### config.mk
export PLATFORM = ihp-sg13g2
export DESIGN_NAME = vga_timing_gen_flat
export DESIGN_NICKNAME = d
export VERILOG_FILES = /design/src/rtl/vga_pkg.sv /design/src/rtl/vga_timing_gen_if.sv /design/src/rtl/vga_axis_counter.sv /design/src/rtl/vga_timing_gen.sv /design/src/flat_wrapper.sv
export SDC_FILE = /design/constraint.sdc
export NUM_CORES = 1
export LEC_CHECK = 0
export BUFFER_PORTS_ARGS = -buffer_cell sg13g2_buf_2
export CORE_MARGIN = 25
export CORE_UTILIZATION = 52
export CTS_BUF_LIST = sg13g2_buf_8
export CTS_CLUSTER_DIAMETER = 60
export DETAILED_ROUTE_END_ITERATION = 7
export GPL_ROUTABILITY_DRIVEN = 0
export PLACE_DENSITY_LB_ADDON = 0.05
export SLEW_MARGIN = 10
export SYNTH_ARGS = -nofsm -noshare
export SYNTH_HDL_FRONTEND = slang
export SYNTH_SLANG_ARGS = --single-unit
### constraint.sdc
create_clock -name clk -period 1.31 [get_ports clk]
set_clock_uncertainty 0.15 [all_clocks]
set_input_delay 0.262 -clock clk [delete_from_list [all_inputs] [get_ports clk]]
set_output_delay 0.262 -clock clk [all_outputs]
set_load 0.01 [all_outputs]
### src/rtl/vga_pkg.sv
// Shared 640x480@60 raster constants and the per-axis region type
// for the snake display timing generator.
package vga_pkg;

    localparam int VGA_CLK_DIV    = 4;
    localparam int VGA_H_ACTIVE   = 640;
    localparam int VGA_H_FP       = 16;
    localparam int VGA_H_SYNC     = 96;
    localparam int VGA_H_BP       = 48;
    localparam int VGA_V_ACTIVE   = 480;
    localparam int VGA_V_FP       = 10;
    localparam int VGA_V_SYNC     = 2;
    localparam int VGA_V_BP       = 33;
    localparam int VGA_SYNC_POL   = 0;
    localparam int VGA_SYNC_DELAY = 1;
    localparam int VGA_CNT_W      = 10;

    typedef enum logic [1:0] {
        ACTIVE = 2'd0,
        FRONT  = 2'd1,
        SYNC   = 2'd2,
        BACK   = 2'd3
    } region_e;

    function automatic int axis_total(input int active_len, input int fp_len,
                                      input int sync_len, input int bp_len);
        return active_len + fp_len + sync_len + bp_len;
    endfunction

    function automatic int h_total();
        return axis_total(VGA_H_ACTIVE, VGA_H_FP, VGA_H_SYNC, VGA_H_BP);
    endfunction

    function automatic int v_total();
        return axis_total(VGA_V_ACTIVE, VGA_V_FP, VGA_V_SYNC, VGA_V_BP);
    endfunction

endpackage

### src/rtl/vga_timing_gen_if.sv
// Raster timing bundle: position, data enable, syncs, strobe and pacing ticks.
interface vga_timing_gen_if;

    logic       pix_stb;
    logic [9:0] x;
    logic [9:0] y;
    logic       de;
    logic       hsync;
    logic       vsync;
    logic       line_tick;
    logic       frame_tick;

    modport master (
        output pix_stb, x, y, de, hsync, vsync, line_tick, frame_tick
    );

    modport slave (
        input pix_stb, x, y, de, hsync, vsync, line_tick, frame_tick
    );

endinterface

### src/rtl/vga_axis_counter.sv
// One raster axis: a wrapping position counter plus its ACTIVE/FRONT/SYNC/BACK
// region FSM. active_nxt/sync_nxt describe the state the axis is about to enter.
module vga_axis_counter
    import vga_pkg::*;
#(
    parameter int ACT_LEN  = 640,
    parameter int FP_LEN   = 16,
    parameter int SYNC_LEN = 96,
    parameter int BP_LEN   = 48,
    parameter int W        = 10
) (
    input  logic         clk,
    input  logic         rst,
    input  logic         en,
    output logic [W-1:0] count,
    output logic         active_nxt,
    output logic         sync_nxt,
    output logic         wrap
);

    localparam int           TOTAL = axis_total(ACT_LEN, FP_LEN, SYNC_LEN, BP_LEN);
    localparam logic [W-1:0] LAST  = W'(TOTAL - 1);
    localparam logic [W-1:0] ZERO  = {W{1'b0}};
    localparam logic [W-1:0] ONE   = W'(1'b1);

    logic [W-1:0] count_r;
    logic [W-1:0] count_nxt_s;
    region_e      state_r;
    region_e      state_nxt_s;

    function automatic region_e region_of(input logic [W-1:0] c);
        region_e r;
        if (int'(c) < ACT_LEN) begin
            r = ACTIVE;
        end else if (int'(c) < ACT_LEN + FP_LEN) begin
            r = FRONT;
        end else if (int'(c) < ACT_LEN + FP_LEN + SYNC_LEN) begin
            r = SYNC;
        end else begin
            r = BACK;
        end
        return r;
    endfunction

    assign wrap = (count_r == LAST);

    // Next count and region; deriving the region from the new count lets an
    // empty region fall through within the same strobe.
    always_comb begin
        count_nxt_s = count_r;
        state_nxt_s = state_r;
        if (en) begin
            if (wrap) begin
                count_nxt_s = ZERO;
            end else begin
                count_nxt_s = count_r + ONE;
            end
            state_nxt_s = region_of(count_nxt_s);
        end else begin
            count_nxt_s = count_r;
            state_nxt_s = state_r;
        end
    end

    // Count and region state registers
    always_ff @(posedge clk or posedge rst) begin
        if (rst) begin
            count_r <= ZERO;
            state_r <= ACTIVE;
        end else begin
            count_r <= count_nxt_s;
            state_r <= state_nxt_s;
        end
    end

    assign count      = count_r;
    assign active_nxt = (state_nxt_s == ACTIVE);
    assign sync_nxt   = (state_nxt_s == SYNC);

endmodule

### src/rtl/vga_timing_gen.sv
// VGA raster timing: pixel strobe divider, horizontal/vertical axis counters,
// registered data enable, delayed syncs and line/frame pacing ticks.
module vga_timing_gen
    import vga_pkg::*;
#(
    parameter int CLK_DIV    = VGA_CLK_DIV,
    parameter int H_ACTIVE   = VGA_H_ACTIVE,
    parameter int H_FP       = VGA_H_FP,
    parameter int H_SYNC     = VGA_H_SYNC,
    parameter int H_BP       = VGA_H_BP,
    parameter int V_ACTIVE   = VGA_V_ACTIVE,
    parameter int V_FP       = VGA_V_FP,
    parameter int V_SYNC     = VGA_V_SYNC,
    parameter int V_BP       = VGA_V_BP,
    parameter int SYNC_POL   = VGA_SYNC_POL,
    parameter int SYNC_DELAY = VGA_SYNC_DELAY
) (
    input  logic             clk,
    input  logic             rst,
    vga_timing_gen_if.master vga
);

    localparam int               DIV_W      = $clog2(CLK_DIV);
    localparam logic [DIV_W-1:0] DIV_LAST   = DIV_W'(CLK_DIV - 1);
    localparam logic [DIV_W-1:0] DIV_ZERO   = {DIV_W{1'b0}};
    localparam logic [DIV_W-1:0] DIV_ONE    = DIV_W'(1'b1);
    localparam logic             SYNC_ON    = (SYNC_POL != 0);
    localparam logic             SYNC_IDLE  = (SYNC_POL == 0);
    localparam logic [9:0]       V_LAST_ACT = 10'(V_ACTIVE - 1);

    logic [DIV_W-1:0]  div_r;
    logic              pix_stb_r;
    logic [9:0]        x_s;
    logic [9:0]        y_s;
    logic              h_wrap_s;
    logic              v_en_s;
    logic              h_active_nxt_s;
    logic              v_active_nxt_s;
    logic              h_sync_nxt_s;
    logic              v_sync_nxt_s;
    logic              v_wrap_unused_s;
    logic              de_r;
    logic              line_tick_r;
    logic              frame_tick_r;
    logic [SYNC_DELAY:0] hs_pipe_r;
    logic [SYNC_DELAY:0] vs_pipe_r;

    // Pixel-rate divider; the strobe is registered on the wrapping clock
    always_ff @(posedge clk or posedge rst) begin
        if (rst) begin
            div_r     <= DIV_ZERO;
            pix_stb_r <= 1'b0;
        end else if (div_r == DIV_LAST) begin
            div_r     <= DIV_ZERO;
            pix_stb_r <= 1'b1;
        end else begin
            div_r     <= div_r + DIV_ONE;
            pix_stb_r <= 1'b0;
        end
    end

    assign v_en_s = pix_stb_r & h_wrap_s;

    vga_axis_counter #(
        .ACT_LEN (H_ACTIVE),
        .FP_LEN  (H_FP),
        .SYNC_LEN(H_SYNC),
        .BP_LEN  (H_BP),
        .W       (10)
    ) u_h_axis (
        .clk       (clk),
        .rst       (rst),
        .en        (pix_stb_r),
        .count     (x_s),
        .active_nxt(h_active_nxt_s),
        .sync_nxt  (h_sync_nxt_s),
        .wrap      (h_wrap_s)
    );

    vga_axis_counter #(
        .ACT_LEN (V_ACTIVE),
        .FP_LEN  (V_FP),
        .SYNC_LEN(V_SYNC),
        .BP_LEN  (V_BP),
        .W       (10)
    ) u_v_axis (
        .clk       (clk),
        .rst       (rst),
        .en        (v_en_s),
        .count     (y_s),
        .active_nxt(v_active_nxt_s),
        .sync_nxt  (v_sync_nxt_s),
        .wrap      (v_wrap_unused_s)
    );

    // de, ticks and sync delay line; stage 0 is aligned with x/y
    always_ff @(posedge clk or posedge rst) begin
        if (rst) begin
            de_r         <= 1'b0;
            line_tick_r  <= 1'b0;
            frame_tick_r <= 1'b0;
            hs_pipe_r    <= {(SYNC_DELAY + 1){SYNC_IDLE}};
            vs_pipe_r    <= {(SYNC_DELAY + 1){SYNC_IDLE}};
        end else begin
            line_tick_r  <= v_en_s;
            frame_tick_r <= v_en_s & (y_s == V_LAST_ACT);
            if (pix_stb_r) begin
                de_r         <= h_active_nxt_s & v_active_nxt_s;
                hs_pipe_r[0] <= h_sync_nxt_s ? SYNC_ON : SYNC_IDLE;
                vs_pipe_r[0] <= v_sync_nxt_s ? SYNC_ON : SYNC_IDLE;
            end
            for (int i = SYNC_DELAY; i > 0; i--) begin
                hs_pipe_r[i] <= hs_pipe_r[i-1];
                vs_pipe_r[i] <= vs_pipe_r[i-1];
            end
        end
    end

    assign vga.pix_stb    = pix_stb_r;
    assign vga.x          = x_s;
    assign vga.y          = y_s;
    assign vga.de         = de_r;
    assign vga.hsync      = hs_pipe_r[SYNC_DELAY];
    assign vga.vsync      = vs_pipe_r[SYNC_DELAY];
    assign vga.line_tick  = line_tick_r;
    assign vga.frame_tick = frame_tick_r;

endmodule

### src/flat_wrapper.sv
// flat-port wrapper written by rule: the top's interface ports become plain ports
module vga_timing_gen_flat import vga_pkg::*;
#(
    parameter int CLK_DIV    = VGA_CLK_DIV,
    parameter int H_ACTIVE   = VGA_H_ACTIVE,
    parameter int H_FP       = VGA_H_FP,
    parameter int H_SYNC     = VGA_H_SYNC,
    parameter int H_BP       = VGA_H_BP,
    parameter int V_ACTIVE   = VGA_V_ACTIVE,
    parameter int V_FP       = VGA_V_FP,
    parameter int V_SYNC     = VGA_V_SYNC,
    parameter int V_BP       = VGA_V_BP,
    parameter int SYNC_POL   = VGA_SYNC_POL,
    parameter int SYNC_DELAY = VGA_SYNC_DELAY
)
  (clk, rst, vga_pix_stb, vga_x, vga_y, vga_de, vga_hsync, vga_vsync, vga_line_tick, vga_frame_tick);
  vga_timing_gen_if vga_i ();
  input  logic clk;
  input  logic rst;
  output wire logic [$bits(vga_i.pix_stb)-1:0] vga_pix_stb;
  output wire logic [$bits(vga_i.x)-1:0] vga_x;
  output wire logic [$bits(vga_i.y)-1:0] vga_y;
  output wire logic [$bits(vga_i.de)-1:0] vga_de;
  output wire logic [$bits(vga_i.hsync)-1:0] vga_hsync;
  output wire logic [$bits(vga_i.vsync)-1:0] vga_vsync;
  output wire logic [$bits(vga_i.line_tick)-1:0] vga_line_tick;
  output wire logic [$bits(vga_i.frame_tick)-1:0] vga_frame_tick;
  assign vga_pix_stb = vga_i.pix_stb;
  assign vga_x = vga_i.x;
  assign vga_y = vga_i.y;
  assign vga_de = vga_i.de;
  assign vga_hsync = vga_i.hsync;
  assign vga_vsync = vga_i.vsync;
  assign vga_line_tick = vga_i.line_tick;
  assign vga_frame_tick = vga_i.frame_tick;
  vga_timing_gen #(.CLK_DIV(CLK_DIV), .H_ACTIVE(H_ACTIVE), .H_FP(H_FP), .H_SYNC(H_SYNC), .H_BP(H_BP), .V_ACTIVE(V_ACTIVE), .V_FP(V_FP), .V_SYNC(V_SYNC), .V_BP(V_BP), .SYNC_POL(SYNC_POL), .SYNC_DELAY(SYNC_DELAY)) u_core (.clk(clk), .rst(rst), .vga(vga_i));
endmodule
Word level (Yosys, flattened, before mapping)
Cells that the tools add are included.

Add/subtract/negate cells: 3. Multipliers: 0. Div/mod/pow operators: 0. Order comparisons: 6. Equal/unequal tests: 6. Shift operators: 0. Mux-type cells: 16. Bitwise operators: 3. Reduce and logical (&&, ||, !) cells: 2.

Operator list (count): 10-bit 2-to-1 mux (4); 10-bit < comparator, second input constant (3); 10-bit by 9-bit < comparator with 1-bit output, second input constant (3); 10-bit by 1-bit adder with 10-bit output, second input constant (2); 10-bit equality test, second input constant (2); 2-bit 2-to-1 mux (7); 10-bit by 9-bit equality test with 1-bit output, second input constant (1); 2-bit equality test, second input constant (3); 1-bit 2-to-1 mux (5); 2-bit zero test (2); 1-bit bitwise AND (3); 2-bit by 1-bit adder with 2-bit output, second input constant (1).

Bits in registers: 34. Latch bits: 0. Memory bits (writable): 0. ROM bits: 0. Input bits: 2. Output and inout port bits: 26. Logic and storage cells: 49. Memories: 0.

Logic depth before layout (Yosys ltp)
Gate-level depths: netlist of the first run.

Depth after elaboration: 10. Gate-level depth with buffers: 9.

Hierarchy
From an unflattened synthesis of the first run, not the netlist that was laid out.

Cells, all modules: 186. Area, all modules: 3202.4 um^2.

Modules (own cells, without submodules): vga_axis_counter at u_core.u_h_axis (instances 1, cells an instance 84, area each 1313.6 um^2, seq. area each 587.9 um^2); vga_axis_counter at u_core.u_v_axis (instances 1, cells an instance 75, area each 1222.9 um^2, seq. area each 587.9 um^2); vga_timing_gen (instances 1, cells an instance 27, area each 665.9 um^2, seq. area each 489.9 um^2).

Worst setup path before layout of the first run
No wires, ideal clock.

Path kind: flip-flop to flip-flop. Start point: register u_core.pix_stb_r (netlist: u_core.vga.pix_stb). End point: register u_core.u_v_axis.count_r[8] (netlist: u_core.u_v_axis.count[8]). Arrival time: 1.087 ns. Setup slack: -0.053 ns. Cell stages (with the launch flop): 8. Path through: dfrbpq_1 nand3_1 or4_1 buf_4 inv_8 and2_2 nand4_1 xnor2_1.

Longest elaborated chain between the ends: 1.

Ends and longest elaborated chain: start, declared (line vga_timing_gen.sv:32) `logic pix_stb_r;`; start signal, assigned (line vga_timing_gen.sv:52) `pix_stb_r <= 1'b0;`; start signal, assigned (line vga_timing_gen.sv:55) `pix_stb_r <= 1'b1;`; start signal, assigned (line vga_timing_gen.sv:58) `pix_stb_r <= 1'b0;`; 1-bit bitwise AND (line vga_timing_gen.sv:62) `assign v_en_s = pix_stb_r & h_wrap_s;`; named net u_core.u_v_axis.en (line vga_axis_counter.sv:14) `input logic en,`; end signal, assigned (line vga_axis_counter.sv:71) `count_r <= count_nxt_s;`; end, declared (line vga_axis_counter.sv:26) `logic [W-1:0] count_r;`.

The timed path passes the listed nets, and every way through them passes these cells. A chain may end at the register's enable or synchronous reset.

Final worst setup path of the first run
Start point: register u_core.u_v_axis.count_r[8] (netlist: u_core.u_v_axis.count[8]). End point: register u_core.de_r (netlist: u_core.vga.de).

Longest elaborated chain between the ends: 10.

Ends and longest elaborated chain: 10-bit by 1-bit adder with 10-bit output or 10-bit equality test (tied branches) (line vga_axis_counter.sv:56, vga_axis_counter.sv:45); 10-bit 2-to-1 mux (*) (line vga_axis_counter.sv:53) `if (wrap) begin`; 10-bit 2-to-1 mux (*) (line vga_axis_counter.sv:52) `if (en) begin`; 10-bit by 9-bit < comparator with 1-bit output (line vga_axis_counter.sv:37) `end else if (int'(c) < ACT_LEN + FP_LEN + SYNC_LEN) begin`; 1-bit 2-to-1 mux (line vga_axis_counter.sv:37); 2-bit 2-to-1 mux (line vga_axis_counter.sv:35) `end else if (int'(c) < ACT_LEN + FP_LEN) begin`; 2-bit 2-to-1 mux (*) (line vga_axis_counter.sv:33) `if (int'(c) < ACT_LEN) begin`; 2-bit 2-to-1 mux (*) (line vga_axis_counter.sv:52); 2-bit zero test (*) (line vga_axis_counter.sv:77) `assign active_nxt = (state_nxt_s == ACTIVE);`; 1-bit bitwise AND (*) (line vga_timing_gen.sv:108) `de_r <= h_active_nxt_s & v_active_nxt_s;`; end signal, assigned (line vga_timing_gen.sv:108); end, declared (line vga_timing_gen.sv:42) `logic de_r;`.

Every way passes the cells marked *; elsewhere a longest branch is shown, timed or not. The select of a mux whose other input is x is not followed.

==> results of run 1 <==
## routing by layer
| metal | wire [µm] | GRT usage [%] | part of all wire (%) |
|---|---|---|---|
| Metal2 | 2990 | 13.1 | 54 |
| Metal3 | 2440 | 8.12 | 44 |
| Metal4 | 127 | 0 | 2.3 |
| Metal5 | 0 | 0 | 0 |
## final cells by class
cell class	instances	area, µm²	share of cell area, %
timing repair buffer	73	628	16.4
inverter	11	74.4	1.94
sequential	32	1580	41.2
clock inverter	7	38.1	0.993
multi-input combinational	124	1300	33.9
clock buffer	9	212	5.53
## state kept, by name (all words and copies together), names as in the netlist
register                 flops
u_core.div_r                 2
u_core.hs_pipe_r             2
u_core.u_h_axis.count       10
u_core.u_v_axis.count       10
u_core.u_v_axis.state_r      2
u_core.vga.de                1
u_core.vga.frame_tick        1
u_core.vga.line_tick         1
u_core.vga.pix_stb           1
u_core.vs_pipe_r             2
## Yosys cell counts (all sizes together)
cell	instances	share of area, %
a221oi	2	0.95
nor2	14	3.3
or3	1	0.41
nor2b	4	1.2
nand2b	4	1.2
nand3b	1	0.41
xnor2	11	5.2
dfrbpq	32	51
or4	1	0.47
buf	9	4.8
nand2	11	2.6
inv	11	2.4
nand4	10	3.5
xor2	5	2.4
or2	3	0.89
and4	3	1.5
nor4	3	1.4
a21o	3	1.3
o21ai	12	3.5
and2	6	1.8
nand3	16	4.7
mux2	2	1.2
a21oi	9	2.8
nor3	3	0.89
## power breakdown
part	total, mW	internal, mW	switching [mW]
logic	0.0207	0.00740	0.0133
clock network	0.804	0.519	0.285
registers	1.31	1.31	0
## cell usage in the layout (no fill, tap or decap), drive strengths merged
cell,instances
a21o,3
a21oi,9
a221oi,2
and2,6
and4,3
buf,82
dfrbpq,32
inv,18
mux2,2
nand2,11
nand2b,4
nand3,16
nand3b,1
nand4,10
nor2,14
nor2b,4
nor3,3
nor4,3
o21ai,12
or2,3
or3,1
or4,1
xnor2,11
xor2,5
## timing repair
action                     4_1_cts  5_1_grt
setup endpoints to repair        4       10
setup buffers                    4        4
pin swaps                        4        5
resized for setup                1        9
gates cloned                     0        0
## through the flow
step                      total power [mW]  cells
after floorplan                       1.33    176
after global placement                1.34    232
after detailed placement              1.34    232
after CTS                             2.15    252
after global routing                  2.20    256
final                                 2.13    256
## final timing paths
path / to / cells after the start
worst max-delay path: u_core.vga.de$_DFFE_PP0P_ / 6
worst min-delay path: u_core.vs_pipe_r[1]$_DFF_PP1_ / 0
worst max register to register: u_core.vga.de$_DFFE_PP0P_ / 6
worst min register to register: u_core.vs_pipe_r[1]$_DFF_PP1_ / 0
max in group asynchronous: u_core.hs_pipe_r[0]$_DFFE_PP1P_ / 3
min in group asynchronous: u_core.u_v_axis.count[4]$_DFFE_PP0P_ / 2
## kinds of logic after synthesis
group / share of synthesized area, %
buf+inv: 7.21
compound gates: 8.62
simple gates: 24.4
flops: 51.0
mux: 1.18
xor+xnor: 7.56
## critical path, stage by stage (launching register included)
cell	delay (ns)
dfrbpq_1	0.22
and4_2	0.23
nand3_1	0.13
nand3_1	0.09
nand3_1	0.14
a21o_1	0.14
o21ai_1	0.08
==> key figures, run 1 <==
Outcome
  – Status: finished clean

Layout
  – Share of cells above drive strength 1: roughly a quarter
  – Final core occ: 70.0%
  – Area Overhead vs Synth: 24.9%
  – Nets: around 250
  – ANT cells: 0
  – Fillers: around 270
  – Finished Cell Area: 3840 µm²

CTS
  – H-tree Lvls: 3
  – Total CTS buffers: 9
  – CTS Buffer Depth: 2
  – Worst-skew pair later-pin latency: between 0.15 and 0.2 ns
  – CTS tree: built
  – Hold bufs inserted after CTS: 0
  – CTS sink cnt: 32
  – Clk slew on worst S/H paths: ~0.030 ns
  – Clk root buf: buf_8

STA
  – Setup WS post-layout: 0.0153 ns
  – Setup violators final: 0
  – Fin. Hold Viols: 0
  – Worst-Margin Slew: between 0.2 and 0.25 ns
  – Max-fanout violation count: 0
  – Hold Worst Slack: 0.0559 ns
  – F_max: between 700 and 800 MHz
  – Post-layout minimum cycle time: 1.29 ns
  – Relative slew slack: about nine tenths
  – RSZ-0062 raised after global routing: true
  – Final Max Tran Viols: 0
  – Post-route setup TNS: 0 ns
  – Period utilization: 98.8%

Placed design
  – Area after DPL: between 3000 and 4000 µm²
  – Pre-CTS setup slack: -0.0112 ns
  – Buffers on Ports: 27
  – Post-DP HPWL: around 4300 µm

Global route
  – Grt ovf: 0
  – Largest net degree at the start of global routing: 9
  – Total GRT Usage: 5.16%
  – Number of global-route vias before repair: around 1500
  – First-pass GRT wire length: around 9000 µm
  – Initial antenna violation count: 0

Power
  – Leak Pwr: 126 nW
  – Max VDD drop: ~4.4 mV
  – Power Density: roughly 560 nW/µm²

Yosys
  – Syn nets: roughly 180
  – Mapped Area: slightly above 3000 µm²
  – Avg Cell Area, Syn: around 17 µm²
  – Flops & latches, synth: 32
  – Post-synthesis cell count: 176
  – Synthesis warning total: 1
  – Post-synthesis sequential area ratio: 51.0%
  – Unique masters post-synth: 33

Routing
  – DR vias/cell: 5.66
  – Initial DRC count: 68
  – Via count: around 1500
  – Post-DRT Antenna Nets: 0
  – Final wirelength: 5560 µm
  – Drt wl/cell: 21.7 µm
  – Remaining DRCs: 0
  – Number of detailed-route iterations in the first pass: 4

Worst setup path
  – R2r setup slk: about 0.015 ns
  – Critical path class: register to register
  – CP arrival: roughly 1.2 ns
  – CP required: between 1 and 1.5 ns
  – Critical Path Start: u_core.u_v_axis.count[8]$_DFFE_PP0P_
  – Worst setup EP type: register
  – RR Startpoint: u_core.u_v_axis.count[8]$_DFFE_PP0P_
  – Worst-path fanout max: 6
  – CP startpoint kind: register

Floorplanning
  – Num tapcells: 0
  – Starting Density: a little under three fifths
  – Row cnt: 19
  – I/O pins: 28
  – Die W: about 130 µm
  – Area of the die: about 16000 µm²
  – Height of the die: approximately 130 µm
  – Core ar.: 5480 µm²

Min path
  – Hold Crit Start: u_core.vs_pipe_r[0]$_DFFE_PP1P_
  – Hold Path Class: register to register

Job
  – Max-cap violations: 0
Note: power is estimated with default switching activity, not from simulation.
==> run 2, diff against run 1 <==
--- a/config.mk
+++ b/config.mk
@@ -13,6 +13,7 @@
 export DETAILED_ROUTE_END_ITERATION = 7
 export GPL_ROUTABILITY_DRIVEN = 0
 export PLACE_DENSITY_LB_ADDON = 0.05
+export RECOVER_POWER = 25
 export SLEW_MARGIN = 10
 export SYNTH_ARGS = -nofsm -noshare
 export SYNTH_HDL_FRONTEND = slang
==> key figures, run 2 (synthesis results as in run 1) <==
STA
  – Setup WS post-layout: 0.0113 ns (-0.00400 ns)
  – Period utilization: 99.1% (+0.31 points)
  – Post-layout minimum cycle time: 1.30 ns (+0.00400 ns)
  – F_max: 770 MHz (-0.31%)
  – Fin. Hold Viols: 0 (unchanged)
  – Setup violators final: 0 (unchanged)
  – Max-fanout violation count: 0 (unchanged)
  – Worst-Margin Slew: 0.212 ns (+0.00313 ns)
  – Final Max Tran Viols: 0 (unchanged)
  – Relative slew slack: 91.5% (-0.12 points)
  – Post-route setup TNS: 0 ns (unchanged)
  – RSZ-0062 raised after global routing: true
  – Hold Worst Slack: 0.0559 ns (+0.00000170 ns)

Floorplanning
  – Row cnt: 19 (unchanged)
  – Starting Density: 56.0% (unchanged)
  – Height of the die: 127 µm (unchanged)
  – Core ar.: 5480 µm² (unchanged)
  – I/O pins: 28 (unchanged)
  – Num tapcells: 0 (unchanged)
  – Area of the die: 16100 µm² (unchanged)
  – Die W: 127 µm (unchanged)

Placed design
  – Area after DPL: 3500 µm² (unchanged)
  – Buffers on Ports: 27 (unchanged)
  – Post-DP HPWL: 4320 µm (unchanged)
  – Placed cells: 232 (unchanged)
  – Pre-CTS setup slack: -0.0112 ns (unchanged)

CTS
  – Clk root buf: buf_8
  – H-tree Lvls: 3 (unchanged)
  – CTS tree: built
  – CTS Buffer Depth: 2 (unchanged)
  – CTS sink cnt: 32 (unchanged)
  – Clk slew on worst S/H paths: 0.03 ns (about the same)
  – Total CTS buffers: 9 (unchanged)
  – Worst-skew pair later-pin latency: 0.17 ns (about the same)

Worst setup path
  – Cells along the critical path: and4_2 > nand3_1 > nand3_1 > nand3_1 > a21o_1 > o21ai_1
  – Critical path class: register to register
  – Delay-heaviest family, CP: simple AND/OR/NAND/NOR gates
  – Worst path slowest cell: dfrbpq_1
  – Crit-path max cell delay: 0.23 ns (about the same)
  – CP arrival: 1.19 ns (about the same)
  – Worst setup EP type: register
  – Most Frequent Cell on Critical Path: nand3_1
  – CP required: 1.20 ns (about the same)
  – CP startpoint kind: register
  – WP buf/inv: 0 (unchanged)
  – Worst-path fanout max: 6 (unchanged)

Routing
  – Final wirelength: 5570 µm (+0.27%)
  – Initial DRC count: 93 (+37%)
  – DR vias/cell: 5.69 (+0.41%)
  – Post-DRT Antenna Nets: 0 (unchanged)
  – Remaining DRCs: 0 (unchanged)
  – Number of detailed-route iterations in the first pass: 4 (unchanged)
  – Drt wl/cell: 21.8 µm (+0.27%)
  – Via count: 1456 (+0.41%)

Layout
  – ANT cells: 0 (unchanged)
  – Finished Layout Cells: 256 (unchanged)
  – Commonest non-fill, non-tap cell in the layout: buf_1
  – Finished Cell Area: 3800 µm² (-0.85%)
  – Most used cells in the layout excluding fill and tap cells: buf_1, buf_2, dfrbpq_1, nand3_1, inv_1
  – Share of cells above drive strength 1: 24.2% (-0.78 points)
  – Final core occ: 69.4% (-0.60 points)
  – Nets: 253 (unchanged)
  – Fillers: 273 (+1.5%)
  – Area Overhead vs Synth: 23.9%

Global route
  – Grt ovf: 0 (unchanged)
  – Largest net degree at the start of global routing: 9 (unchanged)
  – Number of global-route vias before repair: 1462 (unchanged)
  – Initial antenna violation count: 0 (unchanged)
  – First-pass GRT wire length: 9060 µm (unchanged)
  – Total GRT Usage: 5.16% (unchanged)

Power
  – Power Total: 2.13 mW (-0.23%)
  – Max VDD drop: 4.42 mV (+0.13%)
  – Leak Pwr: 126 nW (+0.33%)
  – Power Density: 559 nW/µm² (+0.62%)

Outcome
  – Status: finished clean

Min path
  – Hold Path Class: register to register

Job
  – Max-cap violations: 0 (unchanged)
[run 2: changes by cell type in the layout (fill, tap and decap cells not counted)]
cell	change
buf_1	+2
buf_8	-2
[run 2: area by class of cell]
class / instances / area [µm²] / area share, %
timing repair buffer: 73 / 595 / 15.6
clock buffer: 9 / 212 / 5.58
multi-input combinational: 124 / 1300 / 34.2
sequential: 32 / 1580 / 41.6
inverter: 11 / 74.4 / 1.96
clock inverter: 7 / 38.1 / 1.00
[run 2: repair_timing]
item | 4_1_cts | 5_1_grt
setup buffers | 4 | 4
hold endpoints to repair | 0 | 0
hold buffers | 0 | 0
pin swaps | 4 | 5
gates resized for setup | 1 | 9
endpoints found under the setup margin | 4 | 10
[run 2: power by group]
group          switching, mW  internal, mW
clock                  0.285         0.519
sequential                 0          1.31
combinational         0.0127       0.00266
total                  0.298          1.83
[run 2: worst reg2reg max path: stages, from the launching register on]
cell	delay, ns
dfrbpq_1	0.23
and4_2	0.23
nand3_1	0.13
nand3_1	0.09
nand3_1	0.14
a21o_1	0.14
o21ai_1	0.08
[run 2: path summary, 6_finish.rpt]
kind,end,cells after the start,slack [ns],startpoint
max,u_core.vga.de$_DFFE_PP0P_,6,0.01,u_core.u_v_axis.count[8]$_DFFE_PP0P_
max reg2reg,u_core.vga.de$_DFFE_PP0P_,6,0.01,u_core.u_v_axis.count[8]$_DFFE_PP0P_
max in group asynchronous,u_core.u_h_axis.count[1]$_DFFE_PP0P_,4,0.22,rst
min,u_core.vs_pipe_r[1]$_DFF_PP1_,0,0.06,u_core.vs_pipe_r[0]$_DFFE_PP1P_
min in group asynchronous,u_core.u_v_axis.count[4]$_DFFE_PP0P_,2,0.27,rst
min reg2reg,u_core.vs_pipe_r[1]$_DFF_PP1_,0,0.06,u_core.vs_pipe_r[0]$_DFFE_PP1P_
[run 2: per-layer routing]
metal	GRT usage (%)	share of wire, %	wire, µm
Metal5	0	0	0
Metal4	0	2.2	123
Metal3	8.12	44	2470
Metal2	13.1	54	2980
==> run 3, diff against run 2 <==
--- a/config.mk
+++ b/config.mk
@@ -6,6 +6,7 @@
 export NUM_CORES = 1
 export LEC_CHECK = 0
 export BUFFER_PORTS_ARGS = -buffer_cell sg13g2_buf_2
+export CORE_ASPECT_RATIO = 1.4
 export CORE_MARGIN = 25
 export CORE_UTILIZATION = 52
 export CTS_BUF_LIST = sg13g2_buf_8
==> key figures, run 3 (synthesis results as in run 1) <==
Worst setup path
  – Worst setup EP type: register
  – Cells along the critical path: nand3_1 > or4_1 > buf_4 > inv_8 > buf_1 > o21ai_1 > or3_1 > o21ai_1
  – Reg2reg path depth: 8 (+2)
  – WP buf/inv: 3 (+3)
  – CP required: 1.20 ns (about the same)
  – CP startpoint kind: register
  – Worst path slowest cell: or4_1
  – Worst-path fanout max: 5 (-1)
  – CP arrival: 1.23 ns (+0.04 ns)
  – Stages on the worst setup path: 8 (+2)
  – Critical path class: register to register
  – Most Frequent Cell on Critical Path: o21ai_1
  – Delay-heaviest family, CP: simple AND/OR/NAND/NOR gates
  – Crit-path max cell delay: 0.26 ns (+0.03 ns)

Layout
  – Final core occ: 70.1% (+0.70 points)
  – Area Overhead vs Synth: 27.6%
  – ANT cells: 0 (unchanged)
  – Commonest non-fill, non-tap cell in the layout: buf_1
  – Share of cells above drive strength 1: 24.3% (+0.13 points)
  – Nets: 264 (+4.3%)
  – Most used cells in the layout excluding fill and tap cells: buf_1, buf_2, dfrbpq_1, inv_1, nand3_1
  – Finished Layout Cells: 267 (+4.3%)

Job
  – Max-cap violations: 0 (unchanged)

Power
  – Power Total: 2.14 mW (+0.68%)
  – Leak Pwr: 129 nW (+2.2%)
  – Max VDD drop: 3.20 mV (-27%)
  – Power Density: 546 nW/µm² (-2.3%)

Min path
  – Hold Path Class: register to register
  – Hold path cells: 0 (unchanged)

Floorplanning
  – Row cnt: 23 (+4)
  – Die W: 115 µm (-9.4%)
  – Core ar.: 5590 µm² (+2.0%)
  – Area of the die: 16200 µm² (+0.67%)
  – Num tapcells: 0 (unchanged)
  – I/O pins: 28 (unchanged)
  – Starting Density: 54.9% (-1.1 points)
  – Height of the die: 141 µm (+11%)

Routing
  – Number of detailed-route iterations in the first pass: 4 (unchanged)
  – Post-DRT Antenna Nets: 0 (unchanged)
  – Via count: 1550 (+6.5%)
  – DR vias/cell: 5.81 (+2.1%)
  – Final wirelength: 5990 µm (+7.5%)
  – Drt wl/cell: 22.4 µm (+3.1%)
  – Remaining DRCs: 0 (unchanged)
  – Initial DRC count: 54 (-42%)

CTS
  – Clk root buf: buf_8
  – Worst-skew pair later-pin latency: 0.17 ns (about the same)
  – H-tree Lvls: 3 (unchanged)
  – Hold bufs inserted after CTS: 0 (unchanged)
  – Clk slew on worst S/H paths: 0.03 ns (about the same)
  – CTS Buffer Depth: 2 (unchanged)
  – CTS sink cnt: 32 (unchanged)
  – Total CTS buffers: 9 (unchanged)
  – CTS tree: built

Outcome
  – Status: finished, violations left
  – Failing checks: negative setup slack

STA
  – Max-fanout violation count: 0 (unchanged)
  – Fin. Hold Viols: 0 (unchanged)
  – Setup WS post-layout: -0.0373 ns (-0.0486 ns)
  – Hold Worst Slack: 0.0653 ns (+0.00945 ns)
  – F_max: 742 MHz (-3.6%)
  – Period utilization: 103% (+3.7 points)
  – Worst-Margin Slew: 0.198 ns (-0.0139 ns)
  – Setup violators final: 7 (+7)
  – Relative slew slack: 92.1% (+0.55 points)
  – RSZ-0062 raised after global routing: true
  – Final Max Tran Viols: 0 (unchanged)
  – Post-layout minimum cycle time: 1.35 ns (+0.0486 ns)

Global route
  – Largest net degree at the start of global routing: 9 (unchanged)
  – First-pass GRT wire length: 9400 µm (+3.7%)
  – Initial antenna violation count: 0 (unchanged)
  – Number of global-route vias before repair: 1471 (+0.62%)
  – Total GRT Usage: 5.37% (+0.20 points)
  – Grt ovf: 0 (unchanged)

Placed design
  – Pre-CTS setup slack: -0.0532 ns (-0.0420 ns)
  – Post-DP HPWL: 4660 µm (+7.9%)
  – Buffers on Ports: 27 (unchanged)
  – Placed cells: 245 (+5.6%)
## run 3: changes by cell type in the layout (fill, tap and decap cells not counted), moves of 2 or more
cell	before	now
dfrbpq_1	24	19
buf_1	40	52
buf_2	32	29
buf_8	9	11
dfrbpq_2	8	13
## run 3: worst paths after layout
path	end	slack, ns	startpoint
max in group asynchronous	u_core.u_v_axis.count[5]$_DFFE_PP0P_	0.49	rst
min	u_core.hs_pipe_r[1]$_DFF_PP1_	0.07	u_core.hs_pipe_r[0]$_DFFE_PP1P_
max	u_core.u_v_axis.count[2]$_DFFE_PP0P_	-0.04	u_core.u_h_axis.count[1]$_DFFE_PP0P_
min reg2reg	u_core.hs_pipe_r[1]$_DFF_PP1_	0.07	u_core.hs_pipe_r[0]$_DFFE_PP1P_
min in group asynchronous	u_core.u_h_axis.count[8]$_DFFE_PP0P_	0.26	rst
max reg2reg	u_core.u_v_axis.count[2]$_DFFE_PP0P_	-0.04	u_core.u_h_axis.count[1]$_DFFE_PP0P_
## run 3: power breakdown
part | internal, mW | total (mW) | switching, mW
sequential | 1.31 | 1.31 | 0
clock | 0.519 | 0.816 | 0.297
combinational | 0.00354 | 0.0172 | 0.0136
## run 3: stage by stage
| stage | area, µm² | TNS [ns] |
|---|---|---|
| after detailed placement | 3560 | -0.199 |
| after global routing | 3920 | -0.948 |
| final | 3920 | -0.180 |
| after global placement | 3560 | -0.0283 |
| after CTS | 3820 | -0.0761 |
| after floorplan | 3090 | -0.0170 |
## run 3: per-layer routing
layer | GRT usage, % | wire, µm
Metal2 | 15.0 | 3690
Metal3 | 7.31 | 2230
Metal4 | 0 | 65
Metal5 | 0 | 2
## run 3: repair_timing
item | CTS | global route
gates resized for setup | 3 | 11
setup buffers | 1 | 5
setup endpoints to repair | 8 | 11
pin swaps | 4 | 8
## run 3: worst register-to-register path: cells and delay by family (launching register included)
| kind | cells | stage delay (ns) |
|---|---|---|
| simple gates | 3 | 0.53 |
| compound gates | 2 | 0.12 |
| flops | 1 | 0.19 |
| buf+inv | 3 | 0.22 |
## run 3: layout make-up
cell class	count	area (µm²)
clock buffer	9	212
clock inverter	7	38.1
inverter	11	72.6
multi-input combinational	124	1300
fill	268	1670
sequential	32	1590
timing repair buffer	84	702
